[src/rtl/tabuleiro_ultimate.sv]
// Board engine for ultimate tic-tac-toe: 81 micro cells, 9 macro cells, move validation,
// win/draw detection and forced-macro routing. Define ULT_MACRO_DRAW_EN to close drawn micro boards.
module tabuleiro_ultimate #(
  parameter bit START_PLAYER   = 1'b0,
  parameter int TIMEOUT_CYCLES = 0
) (
  input  logic        clock,
  input  logic        reset,
  input  logic        iniciar,
  input  logic        botao_valido,
  input  logic [8:0]  botoes,
  output logic        aceita,
  output logic        rejeita,
  output logic        tempo_esgotado,
  output logic        jogador,
  output logic        jogar_macro,
  output logic        jogar_micro,
  output logic [3:0]  macro_atual,
  output logic [17:0] micro_estado,
  output logic [17:0] macro_estado,
  output logic        fim,
  output logic [1:0]  vencedor,
  output logic [3:0]  db_estado
);

  typedef enum logic [3:0] {
    INICIAL        = 4'd0,
    PREPARA        = 4'd1,
    ESPERA_MACRO   = 4'd2,
    ESPERA_MICRO   = 4'd3,
    REGISTRA       = 4'd4,
    VERIFICA_MICRO = 4'd5,
    VERIFICA_MACRO = 4'd6,
    TROCA          = 4'd7,
    FIM            = 4'd15
  } estado_t;

  typedef struct packed {
    logic       ok;
    logic [3:0] idx;
  } sel_t;

  localparam int TW = (TIMEOUT_CYCLES > 0) ? $clog2(TIMEOUT_CYCLES + 1) : 1;
  // The pulse is registered, so the counter fires one cycle before it would reach the limit.
  localparam logic [TW-1:0] TMO_LAST = (TIMEOUT_CYCLES > 0) ? TW'(TIMEOUT_CYCLES - 1) : '0;

  function automatic logic [1:0] trio(input logic [1:0] a, input logic [1:0] b,
                                      input logic [1:0] c);
    return (a == b && b == c && a != 2'b00 && a != 2'b11) ? a : 2'b00;
  endfunction

  function automatic logic [1:0] ganhador(input logic [17:0] t);
    logic [1:0] l [8];
    logic [1:0] g;
    l[0] = trio(t[1:0],   t[3:2],   t[5:4]);
    l[1] = trio(t[7:6],   t[9:8],   t[11:10]);
    l[2] = trio(t[13:12], t[15:14], t[17:16]);
    l[3] = trio(t[1:0],   t[7:6],   t[13:12]);
    l[4] = trio(t[3:2],   t[9:8],   t[15:14]);
    l[5] = trio(t[5:4],   t[11:10], t[17:16]);
    l[6] = trio(t[1:0],   t[9:8],   t[17:16]);
    l[7] = trio(t[5:4],   t[9:8],   t[13:12]);
    g = 2'b00;
    for (int i = 7; i >= 0; i--) begin
      if (l[i] != 2'b00) g = l[i];
    end
    return g;
  endfunction

  function automatic logic cheio(input logic [17:0] t);
    logic c;
    c = 1'b1;
    for (int k = 0; k < 9; k++) begin
      if (t[2*k +: 2] == 2'b00) c = 1'b0;
    end
    return c;
  endfunction

  function automatic sel_t decodifica(input logic [8:0] b);
    sel_t s;
    int   n;
    s = '0;
    n = 0;
    for (int k = 0; k < 9; k++) begin
      if (b[k]) begin
        n++;
        s.idx = 4'(k);
      end
    end
    s.ok = (n == 1);
    return s;
  endfunction

  estado_t           r_estado, w_prox;
  logic [8:0][17:0]  r_micro;
  logic [17:0]       r_macro;
  logic              r_jogador;
  logic [3:0]        r_macro_atual;
  logic [3:0]        r_ultima;
  logic [1:0]        r_vencedor;
  logic              r_aceita, r_rejeita, r_tempo;
  logic [TW-1:0]     r_cnt;

  sel_t        w_sel;
  logic [3:0]  w_idx_atual;
  logic [17:0] w_tab_atual;
  logic [1:0]  w_codigo, w_destino, w_cel_macro, w_cel_micro;
  logic [1:0]  w_ganhador_micro, w_ganhador_macro;
  logic        w_espera, w_tmo;

  logic        w_limpa, w_carrega_macro, w_grava_cel, w_fecha_macro, w_limpa_tab;
  logic        w_troca_jog, w_define_atual, w_define_venc;
  logic        w_aceita, w_rejeita, w_tempo;
  logic [1:0]  w_cod_macro, w_cod_venc;
  logic [3:0]  w_novo_atual;

  assign w_sel            = decodifica(botoes);
  assign w_idx_atual      = r_macro_atual - 4'd1;
  assign w_tab_atual      = (r_macro_atual != 4'd0) ? r_micro[w_idx_atual] : '0;
  assign w_codigo         = r_jogador ? 2'b10 : 2'b01;
  assign w_cel_macro      = r_macro[2*w_sel.idx +: 2];
  assign w_cel_micro      = w_tab_atual[2*w_sel.idx +: 2];
  assign w_destino        = r_macro[2*r_ultima +: 2];
  assign w_ganhador_micro = ganhador(w_tab_atual);
  assign w_ganhador_macro = ganhador(r_macro);
  assign w_espera         = (r_estado == ESPERA_MACRO) || (r_estado == ESPERA_MICRO);
  assign w_tmo            = (TIMEOUT_CYCLES > 0) && w_espera && !botao_valido
                            && (r_cnt == TMO_LAST);

  // NOTE: state is updated with non-blocking assignments only, so every flop samples pre-edge values.
  always_ff @(posedge clock) begin
    if (reset) r_estado <= INICIAL;
    else       r_estado <= w_prox;
  end

  // NOTE: every control gets a default first, so no path through the case leaves a latch behind.
  always_comb begin
    w_prox          = r_estado;
    w_limpa         = 1'b0;
    w_carrega_macro = 1'b0;
    w_grava_cel     = 1'b0;
    w_fecha_macro   = 1'b0;
    w_cod_macro     = 2'b00;
    w_limpa_tab     = 1'b0;
    w_troca_jog     = 1'b0;
    w_define_atual  = 1'b0;
    w_novo_atual    = 4'd0;
    w_define_venc   = 1'b0;
    w_cod_venc      = 2'b00;
    w_aceita        = 1'b0;
    w_rejeita       = 1'b0;
    w_tempo         = 1'b0;
    case (r_estado)
      INICIAL: if (iniciar) w_prox = PREPARA;
      PREPARA: begin
        w_limpa = 1'b1;
        w_prox  = ESPERA_MACRO;
      end
      ESPERA_MACRO: begin
        if (w_tmo) begin
          w_tempo     = 1'b1;
          w_troca_jog = 1'b1;
        end else if (botao_valido) begin
          if (w_sel.ok && w_cel_macro == 2'b00) begin
            w_carrega_macro = 1'b1;
            w_aceita        = 1'b1;
            w_prox          = ESPERA_MICRO;
          end else begin
            w_rejeita = 1'b1;
          end
        end
      end
      ESPERA_MICRO: begin
        if (w_tmo) begin
          w_tempo     = 1'b1;
          w_troca_jog = 1'b1;
        end else if (botao_valido) begin
          if (w_sel.ok && w_cel_micro == 2'b00) begin
            w_grava_cel = 1'b1;
            w_aceita    = 1'b1;
            w_prox      = REGISTRA;
          end else begin
            w_rejeita = 1'b1;
          end
        end
      end
      REGISTRA: w_prox = VERIFICA_MICRO;
      VERIFICA_MICRO: begin
        if (w_ganhador_micro != 2'b00) begin
          w_fecha_macro = 1'b1;
          w_cod_macro   = w_ganhador_micro;
        end else if (cheio(w_tab_atual)) begin
`ifdef ULT_MACRO_DRAW_EN
          w_fecha_macro = 1'b1;
          w_cod_macro   = 2'b11;
`else
          w_limpa_tab   = 1'b1;
`endif
        end
        w_prox = VERIFICA_MACRO;
      end
      VERIFICA_MACRO: begin
        if (w_ganhador_macro != 2'b00) begin
          w_define_venc = 1'b1;
          w_cod_venc    = w_codigo;
          w_prox        = FIM;
        end else if (cheio(r_macro)) begin
          w_define_venc = 1'b1;
          w_cod_venc    = 2'b11;
          w_prox        = FIM;
        end else begin
          w_prox = TROCA;
        end
      end
      TROCA: begin
        w_troca_jog    = 1'b1;
        w_define_atual = 1'b1;
        if (w_destino == 2'b00) begin
          w_novo_atual = r_ultima + 4'd1;
          w_prox       = ESPERA_MICRO;
        end else begin
          w_novo_atual = 4'd0;
          w_prox       = ESPERA_MACRO;
        end
      end
      FIM:     if (iniciar) w_prox = PREPARA;
      default: w_prox = INICIAL;
    endcase
  end

  // NOTE: the 81-cell store is a packed vector, so reset clears it like any other register.
  always_ff @(posedge clock) begin
    if (reset) begin
      r_micro       <= '0;
      r_macro       <= '0;
      r_jogador     <= START_PLAYER;
      r_macro_atual <= 4'd0;
      r_ultima      <= 4'd0;
      r_vencedor    <= 2'b00;
      r_aceita      <= 1'b0;
      r_rejeita     <= 1'b0;
      r_tempo       <= 1'b0;
    end else begin
      r_aceita  <= w_aceita;
      r_rejeita <= w_rejeita;
      r_tempo   <= w_tempo;
      if (w_limpa) begin
        r_micro       <= '0;
        r_macro       <= '0;
        r_jogador     <= START_PLAYER;
        r_macro_atual <= 4'd0;
        r_ultima      <= 4'd0;
        r_vencedor    <= 2'b00;
      end
      if (w_carrega_macro) r_macro_atual <= w_sel.idx + 4'd1;
      if (w_grava_cel) begin
        r_micro[w_idx_atual][2*w_sel.idx +: 2] <= w_codigo;
        r_ultima                               <= w_sel.idx;
      end
      if (w_fecha_macro)  r_macro[2*w_idx_atual +: 2] <= w_cod_macro;
      if (w_limpa_tab)    r_micro[w_idx_atual]        <= '0;
      if (w_troca_jog)    r_jogador                   <= ~r_jogador;
      if (w_define_atual) r_macro_atual               <= w_novo_atual;
      if (w_define_venc)  r_vencedor                  <= w_cod_venc;
    end
  end

  // Idle counter: held at zero outside the wait states, so entering one starts from zero.
  always_ff @(posedge clock) begin
    if (reset || TIMEOUT_CYCLES == 0 || !w_espera || botao_valido || w_tmo) r_cnt <= '0;
    else                                                                      r_cnt <= r_cnt + 1'b1;
  end

  assign aceita         = r_aceita;
  assign rejeita        = r_rejeita;
  assign tempo_esgotado = r_tempo;
  assign jogador        = r_jogador;
  assign jogar_macro    = (r_estado == ESPERA_MACRO);
  assign jogar_micro    = (r_estado == ESPERA_MICRO);
  assign macro_atual    = r_macro_atual;
  assign micro_estado   = w_tab_atual;
  assign macro_estado   = r_macro;
  assign fim            = (r_estado == FIM);
  assign vencedor       = r_vencedor;
  assign db_estado      = r_estado;

endmodule

[config.mk]
export PLATFORM = asap7
export DESIGN_NAME = tabuleiro_ultimate
export DESIGN_NICKNAME = d
export VERILOG_FILES = /design/src/rtl/tabuleiro_ultimate.sv
export SDC_FILE = /design/constraint.sdc
export NUM_CORES = 1
export LEC_CHECK = 0
export BUFFER_PORTS_ARGS = -buffer_cell BUFx4_ASAP7_75t_R
export CAP_MARGIN = 20
export CORE_MARGIN = 1
export CORE_UTILIZATION = 60
export CORNER = TC
export DETAILED_ROUTE_END_ITERATION = 8
export PLACE_DENSITY = 0.88
export SLEW_MARGIN = 30
export SYNTH_ARGS = -nofsm -noshare
export SYNTH_HDL_FRONTEND = slang
export SYNTH_SLANG_ARGS = --single-unit
[constraint.sdc]
# times in ps, capacitances in fF
create_clock -name clock -period 1610 [get_ports clock]
set_input_delay 241.5 -clock clock [delete_from_list [all_inputs] [get_ports clock]]
set_output_delay 241.5 -clock clock [all_outputs]
set_load 2 [all_outputs]
Word-level counts from Yosys, hierarchy flattened
Cells that the tools add are included.

Register bits after elaboration: 197. Input port bits: 13. Output and inout port bits: 53. Logic and storage cells: 341.

$add $sub $neg: 13. Order comparisons: 2. Equal/unequal tests: 56. Shift-type cells: 7. Muxes and demuxes: 135. Bitwise operators: 3. Reduce and logical (&&, ||, !) cells: 108.

Operators with widths (number): two-way mux 162 bit (5); adder 32 x 2 -> 32 bit, second input constant (8); two-way mux 32 bit (8); AND 162 bit (1); bitwise mux 162 bit (1); NOT 162 bit (1); demux 18 bit (select 4 bit) (2); two-way mux 18 bit (7); two-way mux 2 bit (40); two-way mux 4 bit (20); binary-select mux 18 bit (select 4 bit) (1); negator 5 -> 34 bit (2); variable shift 2 x 34 -> 18 bit, first input constant (2); indexed part select 2 x 34 -> 18 bit (2); equality test 2 bit (32); nonzero test 2 bit (31); indexed part select 18 x 6 -> 2 bit (3); logical AND 1 bit (51); two-way mux 1 bit (47); logical NOT 2 bit (21); equality test 32 x 2 -> 1 bit, second input constant (1); one-hot mux 4 bit (8 select lines) (1); != test 2 bit, second input constant (12); bitwise mux 18 bit (1); other kinds (16) (24).

Longest topological paths before layout
Gate-level depths: netlist (run 1).

Depth in word-level cells: 26. Mapped depth: 17.

Worst setup path after synthesis (run 1)
OpenSTA, ideal clock, no wires.

Path kind: in2reg. From: input port botoes[7]. To: register r_micro[101] (netlist name). Arrival time: 680.7 ps. Setup slack: 909.2 ps. Stages: 16. Cell sequence: BUFx2 > OR4x1 > BUFx2 > NOR2x1 > XNOR2x2 > OR4x1 > INVx1 > OR4x1 > AO221x1 > OR3x1 > BUFx3 > OR2x2 > BUFx6f > OR3x1 > OAI21x1 > AND3x2.

Longest elaborated chain between the ends: 12. Elaborated cells on any way between the ends: 22. Those cells by class: add/sub (2); eq/ne (1); shift (3); mux (13); bitwise (1); reduce/logical (2).

RTL lines: from (decl) (line 11) `input logic [8:0] botoes,`; two-way mux 32 bit / two-way mux 4 bit (equally long branches) (line 85) `if (b[k]) begin`; adder 32 x 2 -> 32 bit / two-way mux 4 bit (equally long branches) (line 86, 85); two-way mux 32 bit / indexed part select 18 x 6 -> 2 bit (equally long branches) (line 85, 122); equality test 32 x 2 -> 1 bit / logical NOT 2 bit (equally long branches) (line 90, 178); logical AND 1 bit (line 178) `if (w_sel.ok && w_cel_micro == 2'b00) begin`; two-way mux 1 bit (line 178); two-way mux 1 bit (line 177) `end else if (botao_valido) begin`; two-way mux 1 bit (line 153) `case (r_estado)`; two-way mux 162 bit * (line 256) `if (w_grava_cel) begin`; two-way mux 162 bit * (line 233) `if (reset) begin`; AND 162 bit (no line); two-way mux 162 bit * (line 261) `if (w_limpa_tab) r_micro[w_idx_atual] <= '0;`; to (signal, indexed assignment) (line 257) `r_micro[w_idx_atual][2*w_sel.idx +: 2] <= w_codigo;`; to (decl) (line 95) `logic [8:0][17:0] r_micro;`.

Every way passes the cells marked *; elsewhere a longest branch is shown, timed or not. The select of a mux whose other input is x is not followed. A chain may end at the register's enable or synchronous reset.

Final worst setup path (run 1)
From: register r_macro_atual[1], in the netlist macro_atual[1]. To: register r_micro[104] (netlist name).

Longest elaborated chain between the ends: 22. Elaborated cells on any way between the ends: 122. Those cells by class: add/sub (1); order compare (2); eq/ne (21); shift (1); mux (44); bitwise (2); reduce/logical (51).

RTL lines: from (decl) (line 98) `logic [3:0] r_macro_atual;`; from (signal assigned) (line 255) `if (w_carrega_macro) r_macro_atual <= w_sel.idx + 4'd1;`; from (signal assigned) (line 263) `if (w_define_atual) r_macro_atual <= w_novo_atual;`; subtractor 4 x 1 -> 4 bit (line 118) `assign w_idx_atual = r_macro_atual - 4'd1;`; binary-select mux 18 bit (select 4 bit) (line 119) `assign w_tab_atual = (r_macro_atual != 4'd0) ? r_micro[w_idx_atual] : '0;`; two-way mux 18 bit (not written as such) (line 119); two-way mux 18 bit (line 119); equality test 2 bit (line 49) `return (a == b && b == c && a != 2'b00 && a != 2'b11) ? a : 2'b00;`; logical AND 1 bit (3 in a row) (line 49); two-way mux 2 bit (line 49); nonzero test 2 bit (line 65) `if (l[i] != 2'b00) g = l[i];`; two-way mux 2 bit (8 in a row) (line 65); nonzero test 2 bit (line 189) `if (w_ganhador_micro != 2'b00) begin`; two-way mux 1 bit (line 189); two-way mux 1 bit (line 153); two-way mux 162 bit * (line 261).

Marks and branches as above.

==> results of run 1 <==
[where the power goes]
group / leakage, nW / switching, mW / internal, mW
clock network: 8.44 / 0.0665 / 0.0601
logic: 147 / 0.0457 / 0.0208
registers: 43.2 / 0.00211 / 0.146
total: 199 / 0.114 / 0.227
[stage by stage]
stage | total power [mW] | utilization | hold slack, ps | cell area [µm²]
finish | 0.341 | 0.639 | 66.3 | 194
global route | 0.345 | 0.639 | 68.0 | 194
CTS | 0.331 | 0.634 | 66.4 | 192
detailed placement | 0.211 | 0.610 | 66.4 | 185
global placement | 0.211 | 0.610 | 65.9 | 185
floorplan | 0.207 | - | 64.1 | 186
[sequential cells by signal, indices dropped and copies added, names as in the netlist]
signal	flops
r_micro	162
macro_estado	18
db_estado	4
macro_atual	4
r_ultima	4
vencedor	2
aceita	1
jogador	1
rejeita	1
[cell type report]
| class | instances | area (µm²) | area share |
|---|---|---|---|
| clock inverter | 12 | 3.19 | 0.0165 |
| tie | 1 | 0.0437 | 0.000226 |
| sequential | 197 | 57.5 | 0.297 |
| timing repair buffer | 78 | 9.04 | 0.0466 |
| inverter | 131 | 5.99 | 0.0309 |
| multi-input combinational | 1025 | 110 | 0.569 |
| clock buffer | 20 | 4.13 | 0.0213 |
| tap | 128 | 3.73 | 0.0193 |
[tightest hold or removal path, stage by stage, from the launching register on]
cell and delay [ps]:
DFFHQNx1 56, OAI21x1 10, AND3x1 15
[per-layer routing]
layer	track usage	share of wire
M7	0.00307	0.0020
M6	0	0.00081
M5	0.0334	0.026
M4	0.0684	0.20
M3	0.295	0.48
M2	0.337	0.30
[cell usage in the layout (no fill, tap or decap), types with 3 or more instances in the layout]
master	count
DFFHQNx1	196
INVx1	119
OR3x1	118
AND3x1	96
NAND2x1	84
AND2x2	83
OA211x2	74
AND3x2	71
BUFx4	65
OAI21x1	59
AO21x1	48
OA21x2	48
AO32x1	46
OAI22x1	45
AOI211x1	37
NOR2x1	36
AND4x1	34
OR2x2	33
BUFx10	18
AO221x1	17
OA22x2	14
OR4x1	12
AOI21x1	11
BUFx3	9
XNOR2x2	8
INVx2	7
NAND2x2	7
OA31x2	6
AO31x2	5
INVx3	4
AO211x2	4
AND5x1	4
AO221x2	3
OR5x1	3
AO22x1	3
CKINVDCx5p33	3
BUFx24	3
[cell families (layout without fill, tap and decap cells)]
kind of cell,count (synthesis),in the layout,share of synthesized area
compound gates,424,424,0.289
fa+ha+maj,2,2,0.00141
other cells,1,1,0.000235
flops,197,197,0.309
simple gates,591,591,0.295
buf+inv,267,241,0.0980
xor+xnor,8,8,0.00690
[how the worst min path moves through the flow]
stage	start	end	slack, ps
floorplan	r_micro[94]	r_micro[94]	64
global placement	r_micro[121]	r_micro[121]	66
detailed placement	r_micro[94]	r_micro[94]	66
CTS	r_micro[94]	r_micro[94]	66
global route	r_micro[113]	r_micro[113]	68
finish	r_micro[121]	r_micro[121]	66
==> metrics, run 1 <==
run status=finished clean; area grow syn2layout=4.24%; Req. time, crit path=1685 ps; Async SR Flop Fraction=0; Reg-to-Reg Start=macro_atual[1]; Syn Inst Count=roughly 1500; Synth Area per Inst=around 0.12 µm²; final worst slack=765 ps; initial DRC count=491; Fmax achieved=1180 MHz; worst r2r dst=r_micro[104]; routed length per placed instance=approximately 3.1 µm; Worst Hold Class=flop to flop; fin. max-slew vios=0; Top FF cell, synth=DFFHQNx1; Arrival @ worst endpoint=921 ps; routability cong.=0.658; row count=64; vias after detailed routing=15100; Starting Density=0.613; largest net degree at the start of global routing=135; DR WL M3=2350 µm; Post-CTS Setup Inserts=0; CORE AREA=303 µm²; DP Wirelength=3340 µm; Clock Pin Slew Worst Setup and Hold Paths=21 ps; ANT cells=0; first-pass GRT wire length=7240 µm; post-synth net total=1503; DRC Markers=0; final setup fails=0; Via density=approximately 9.5; CP cell instances=BUFx3, AND2x4, XNOR2x2, OR3x1, AO32x1, NOR2x1, AND3x2, OR2x2, AO31x2, NOR3x1, OA221x2, BUFx3, NAND2x2, AND3x2; hold path cells=2; drt first pass iters=4; final WL=4930 µm; crit path capture type=flop; Commonest cells post-synth=DFFHQNx1 (197), INVx1 (120), OR3x1 (118); CP Class=flop to flop; register area share after synthesis=0.309; CP Capture Point=r_micro[104]; Die ar.=384 µm²; final worst-path cycle share=0.525; # fillers=1457; placed cell count=1556; reg2reg setup slack=~760 ps; Place WS=793 ps; GR Util All Layers=0.151; Layout Nets=1464; CTS tree=done; Slew headroom=0.311; CP Launch Point=macro_atual[1]; Clock Skew=7.97 ps; CTS resizes=0; clk buf depth=2; Stages on worst setup path=14; most area-consuming cells after synthesis=DFFHQNx1 (31%), OR3x1 (5.6%), OA211x2 (4.6%); cell with the most instances after synthesis=DFFHQNx1; CP max-delay cell=DFFHQNx3; share of cells above drive strength 1=0.334; Sink Count=197; post-synth cell types=about 50; P_leak=199 nW; CTS Buf Count=17; Worst-Margin Slew=220 ps; Routed Antenna Nets=0; Setup TNS Final=0 ps; Cell Pwr Density=1760 nW/µm²; Yosys reg bits=between 150 and 200; H-tree Lvls=4; Synth area leader=DFFHQNx1; Crit Path Max Fanout=61; final std cells w/o fill=1592; Critical Path Max Stage Delay=111 ps; WL M2=1470 µm; cells on worst reg2reg path=14; worst skew pair latency=92 ps; CP Launch Type=flop; vias in the first global route=~13000; IO buf count=64; M4 wire len=961 µm; cts hold-fix bufs=0; Root Driver=BUFx4; Ys Warns=1; Max-Cap Viols=0; final hold violations=0; gr ovfl total=0; buffer and inverter count on the worst path=2; peak supply drop=~0.93 mV; area of the mapped netlist=roughly 190 µm²; IO Count=between 60 and 70; Die Y=19.6 µm; CP top delay family=simple AND/OR/NAND/NOR gates; min Tclk post-route=~850 ps; area share of the largest cell type after synthesis=0.309; unrepaired setup endpoints after global routing=no; die width=19.6 µm
Power figures use the tool's default switching activity.
==> run 2, diff against run 1 <==
--- a/config.mk
+++ b/config.mk
@@ -8,10 +8,10 @@
 export BUFFER_PORTS_ARGS = -buffer_cell BUFx4_ASAP7_75t_R
 export CAP_MARGIN = 20
 export CORE_MARGIN = 1
-export CORE_UTILIZATION = 60
+export CORE_UTILIZATION = 56
 export CORNER = TC
 export DETAILED_ROUTE_END_ITERATION = 8
-export PLACE_DENSITY = 0.88
+export PLACE_DENSITY = 0.87
 export SLEW_MARGIN = 30
 export SYNTH_ARGS = -nofsm -noshare
 export SYNTH_HDL_FRONTEND = slang
==> constraint.sdc (replaced) <==
# times in ps, capacitances in fF
create_clock -name clock -period 770 [get_ports clock]
set_input_delay 115.5 -clock clock [delete_from_list [all_inputs] [get_ports clock]]
set_output_delay 115.5 -clock clock [all_outputs]
set_load 2 [all_outputs]
==> run 2 against run 1 <==
Against the previous run: global-route usage fell by 1.0 points; register-to-register slack got worse by 720 ps; die area rose by 6.4%; maximum frequency rose by 16%; combinational power rose by 110%; routed wire length fell by 1.3%; clock skew rose by 0.14 ps; non-clock buffer count rose by 6; critical path type unchanged; critical endpoint is now r_micro[73]; largest power group unchanged.
==> metrics, run 2 (same netlist as run 1, synthesis figures left out) <==
Root Driver=BUFx4; Via density=9.29; multi-input logic area=110 µm²; gr ovfl total=0; routed length per placed instance=3.03 µm; Sink Count=197; largest net degree at the start of global routing=134; hold path cells=2; final worst slack=40.4 ps; crit path capture type=flop; initial DRC count=381; final hold violations=0; run status=finished clean; final std cells w/o fill=1604; Critical Path Max Stage Delay=101 ps; GR Util All Layers=0.140; Final Util=0.587; commonest non-fill, non-tap cell in the layout=DFFHQNx1; Biggest register=r_micro; Die Y=just over 20 µm; P_leak=200 nW; cells on worst reg2reg path=15; worst skew pair latency=90 ps; final WL=~5000 µm; worst r2r dst=r_micro[73]; Post-CTS Setup Inserts=0; vias in the first global route=12800; CP Launch Type=flop; DRC Markers=0; routability cong.=0.652; final setup fails=0; dpl cell area=186 µm²; CTS Buf Count=17; IO Count=66; clk buf depth=2; Hold Crit Start=botao_valido; FF/Latch Area=57.5 µm²; Cell Pwr Density=3600 nW/µm²; Arrival @ worst endpoint=796 ps; # fillers=around 1500; fin. max-slew vios=0; die width=about 20 µm; peak supply drop=2.08 mV; final worst-path cycle share=0.948; Design Area, Final=193 µm²; area grow syn2layout=3.73%; H-tree Lvls=4; cts hold-fix bufs=0; Setup TNS Final=0 ps; Die ar.=409 µm²; Place WS=between 70 and 80 ps; CP max-delay cell=DFFHQNx3; Crit Path Max Fanout=23; unrepaired setup endpoints after global routing=no; CTS resizes=0; Worst-Margin Slew=approximately 190 ps; placed cell count=1568; Layout Nets=about 1500; Reg-to-Reg Start=macro_atual[1]; Worst Hold Class=primary input to flop; max reg flops=162; Slew headroom=0.415; CP Class=flop to flop; row count=67; CORE AREA=328 µm²; Clock Skew=between 8 and 9 ps; share of cells above drive strength 1=0.337; Clock Pin Slew Worst Setup and Hold Paths=19 ps; Req. time, crit path=836 ps; Starting Density=0.566; Fmax achieved=1370 MHz; drt first pass iters=4; reg2reg setup slack=40 ps; Routed Antenna Nets=0; DP Wirelength=3350 µm; ANT cells=0; IO buf count=64; CTS tree=done; Max-Cap Viols=0; first-pass GRT wire length=7220 µm; Hold Path Sink=rejeita; min Tclk post-route=730 ps; CP cell instances=INVx2, BUFx3, AO211x2, OA211x2, AO221x1, INVx2, OA21x2, OR4x1, AO221x1, OR3x1, BUFx3, OR2x2, OR3x1, OA21x2, AOI211x1; vias after detailed routing=14900; most frequent cells in the layout=DFFHQNx1 (196), INVx1 (119), OR3x1 (118)
==> run 2: how the worst max path moves through the flow <==
| stage | start | end | slack [ps] | cells after the start |
|---|---|---|---|---|
| after global routing | macro_atual[1] | r_micro[73] | 33 | 15 |
| after CTS | macro_atual[1] | r_micro[72] | 62 | 15 |
| after detailed placement | macro_atual[1] | r_micro[105] | 74 | 14 |
| after global placement | macro_atual[1] | r_micro[72] | 76 | 15 |
| final | macro_atual[1] | r_micro[73] | 40 | 15 |
| after floorplan | botoes[7] | r_micro[101] | 195 | 16 |
==> run 2: through the flow <==
step / power, mW / hold WS [ps]
finish: 0.694 / 56.5
global route: 0.703 / 51.7
global placement: 0.441 / 66.0
CTS: 0.676 / 53.3
floorplan: 0.433 / 64.1
detailed placement: 0.442 / 66.2
==> run 2: area by class of cell <==
class | instances | area share
Multi-Input combinational cell | 1025 | 0.571
Tap cell | 134 | 0.0203
Timing Repair Buffer | 84 | 0.0487
Inverter | 131 | 0.0311
Clock buffer | 20 | 0.0214
Clock inverter | 12 | 0.00885
Sequential cell | 197 | 0.298
Tie cell | 1 | 0.000227
==> run 2: layer usage <==
metal | global-route usage | share of wire | routed length (µm)
M3 | 0.283 | 0.49 | 2360
M2 | 0.315 | 0.31 | 1490
M6 | 0 | 0.0025 | 12
M4 | 0.0524 | 0.18 | 858
M7 | 0 | 0 | 0
M5 | 0.0321 | 0.029 | 142
==> run 2: worst max-delay path, delay by kind of cell (launching register included) <==
kind	cells	cell delay, ps
AND/OR/NAND/NOR	4	216
AO/OA/AOI/OAI	7	200
buffers and inverters	4	163
flip-flops	1	101
==> run 2: where the power goes <==
part	internal, mW	switching (mW)	leakage [nW]	total, mW
Sequential	0.305	0.00448	43.2	0.310
Clock	0.122	0.125	7.83	0.247
Combinational	0.0427	0.0944	149	0.137
Total	0.470	0.224	200	0.694
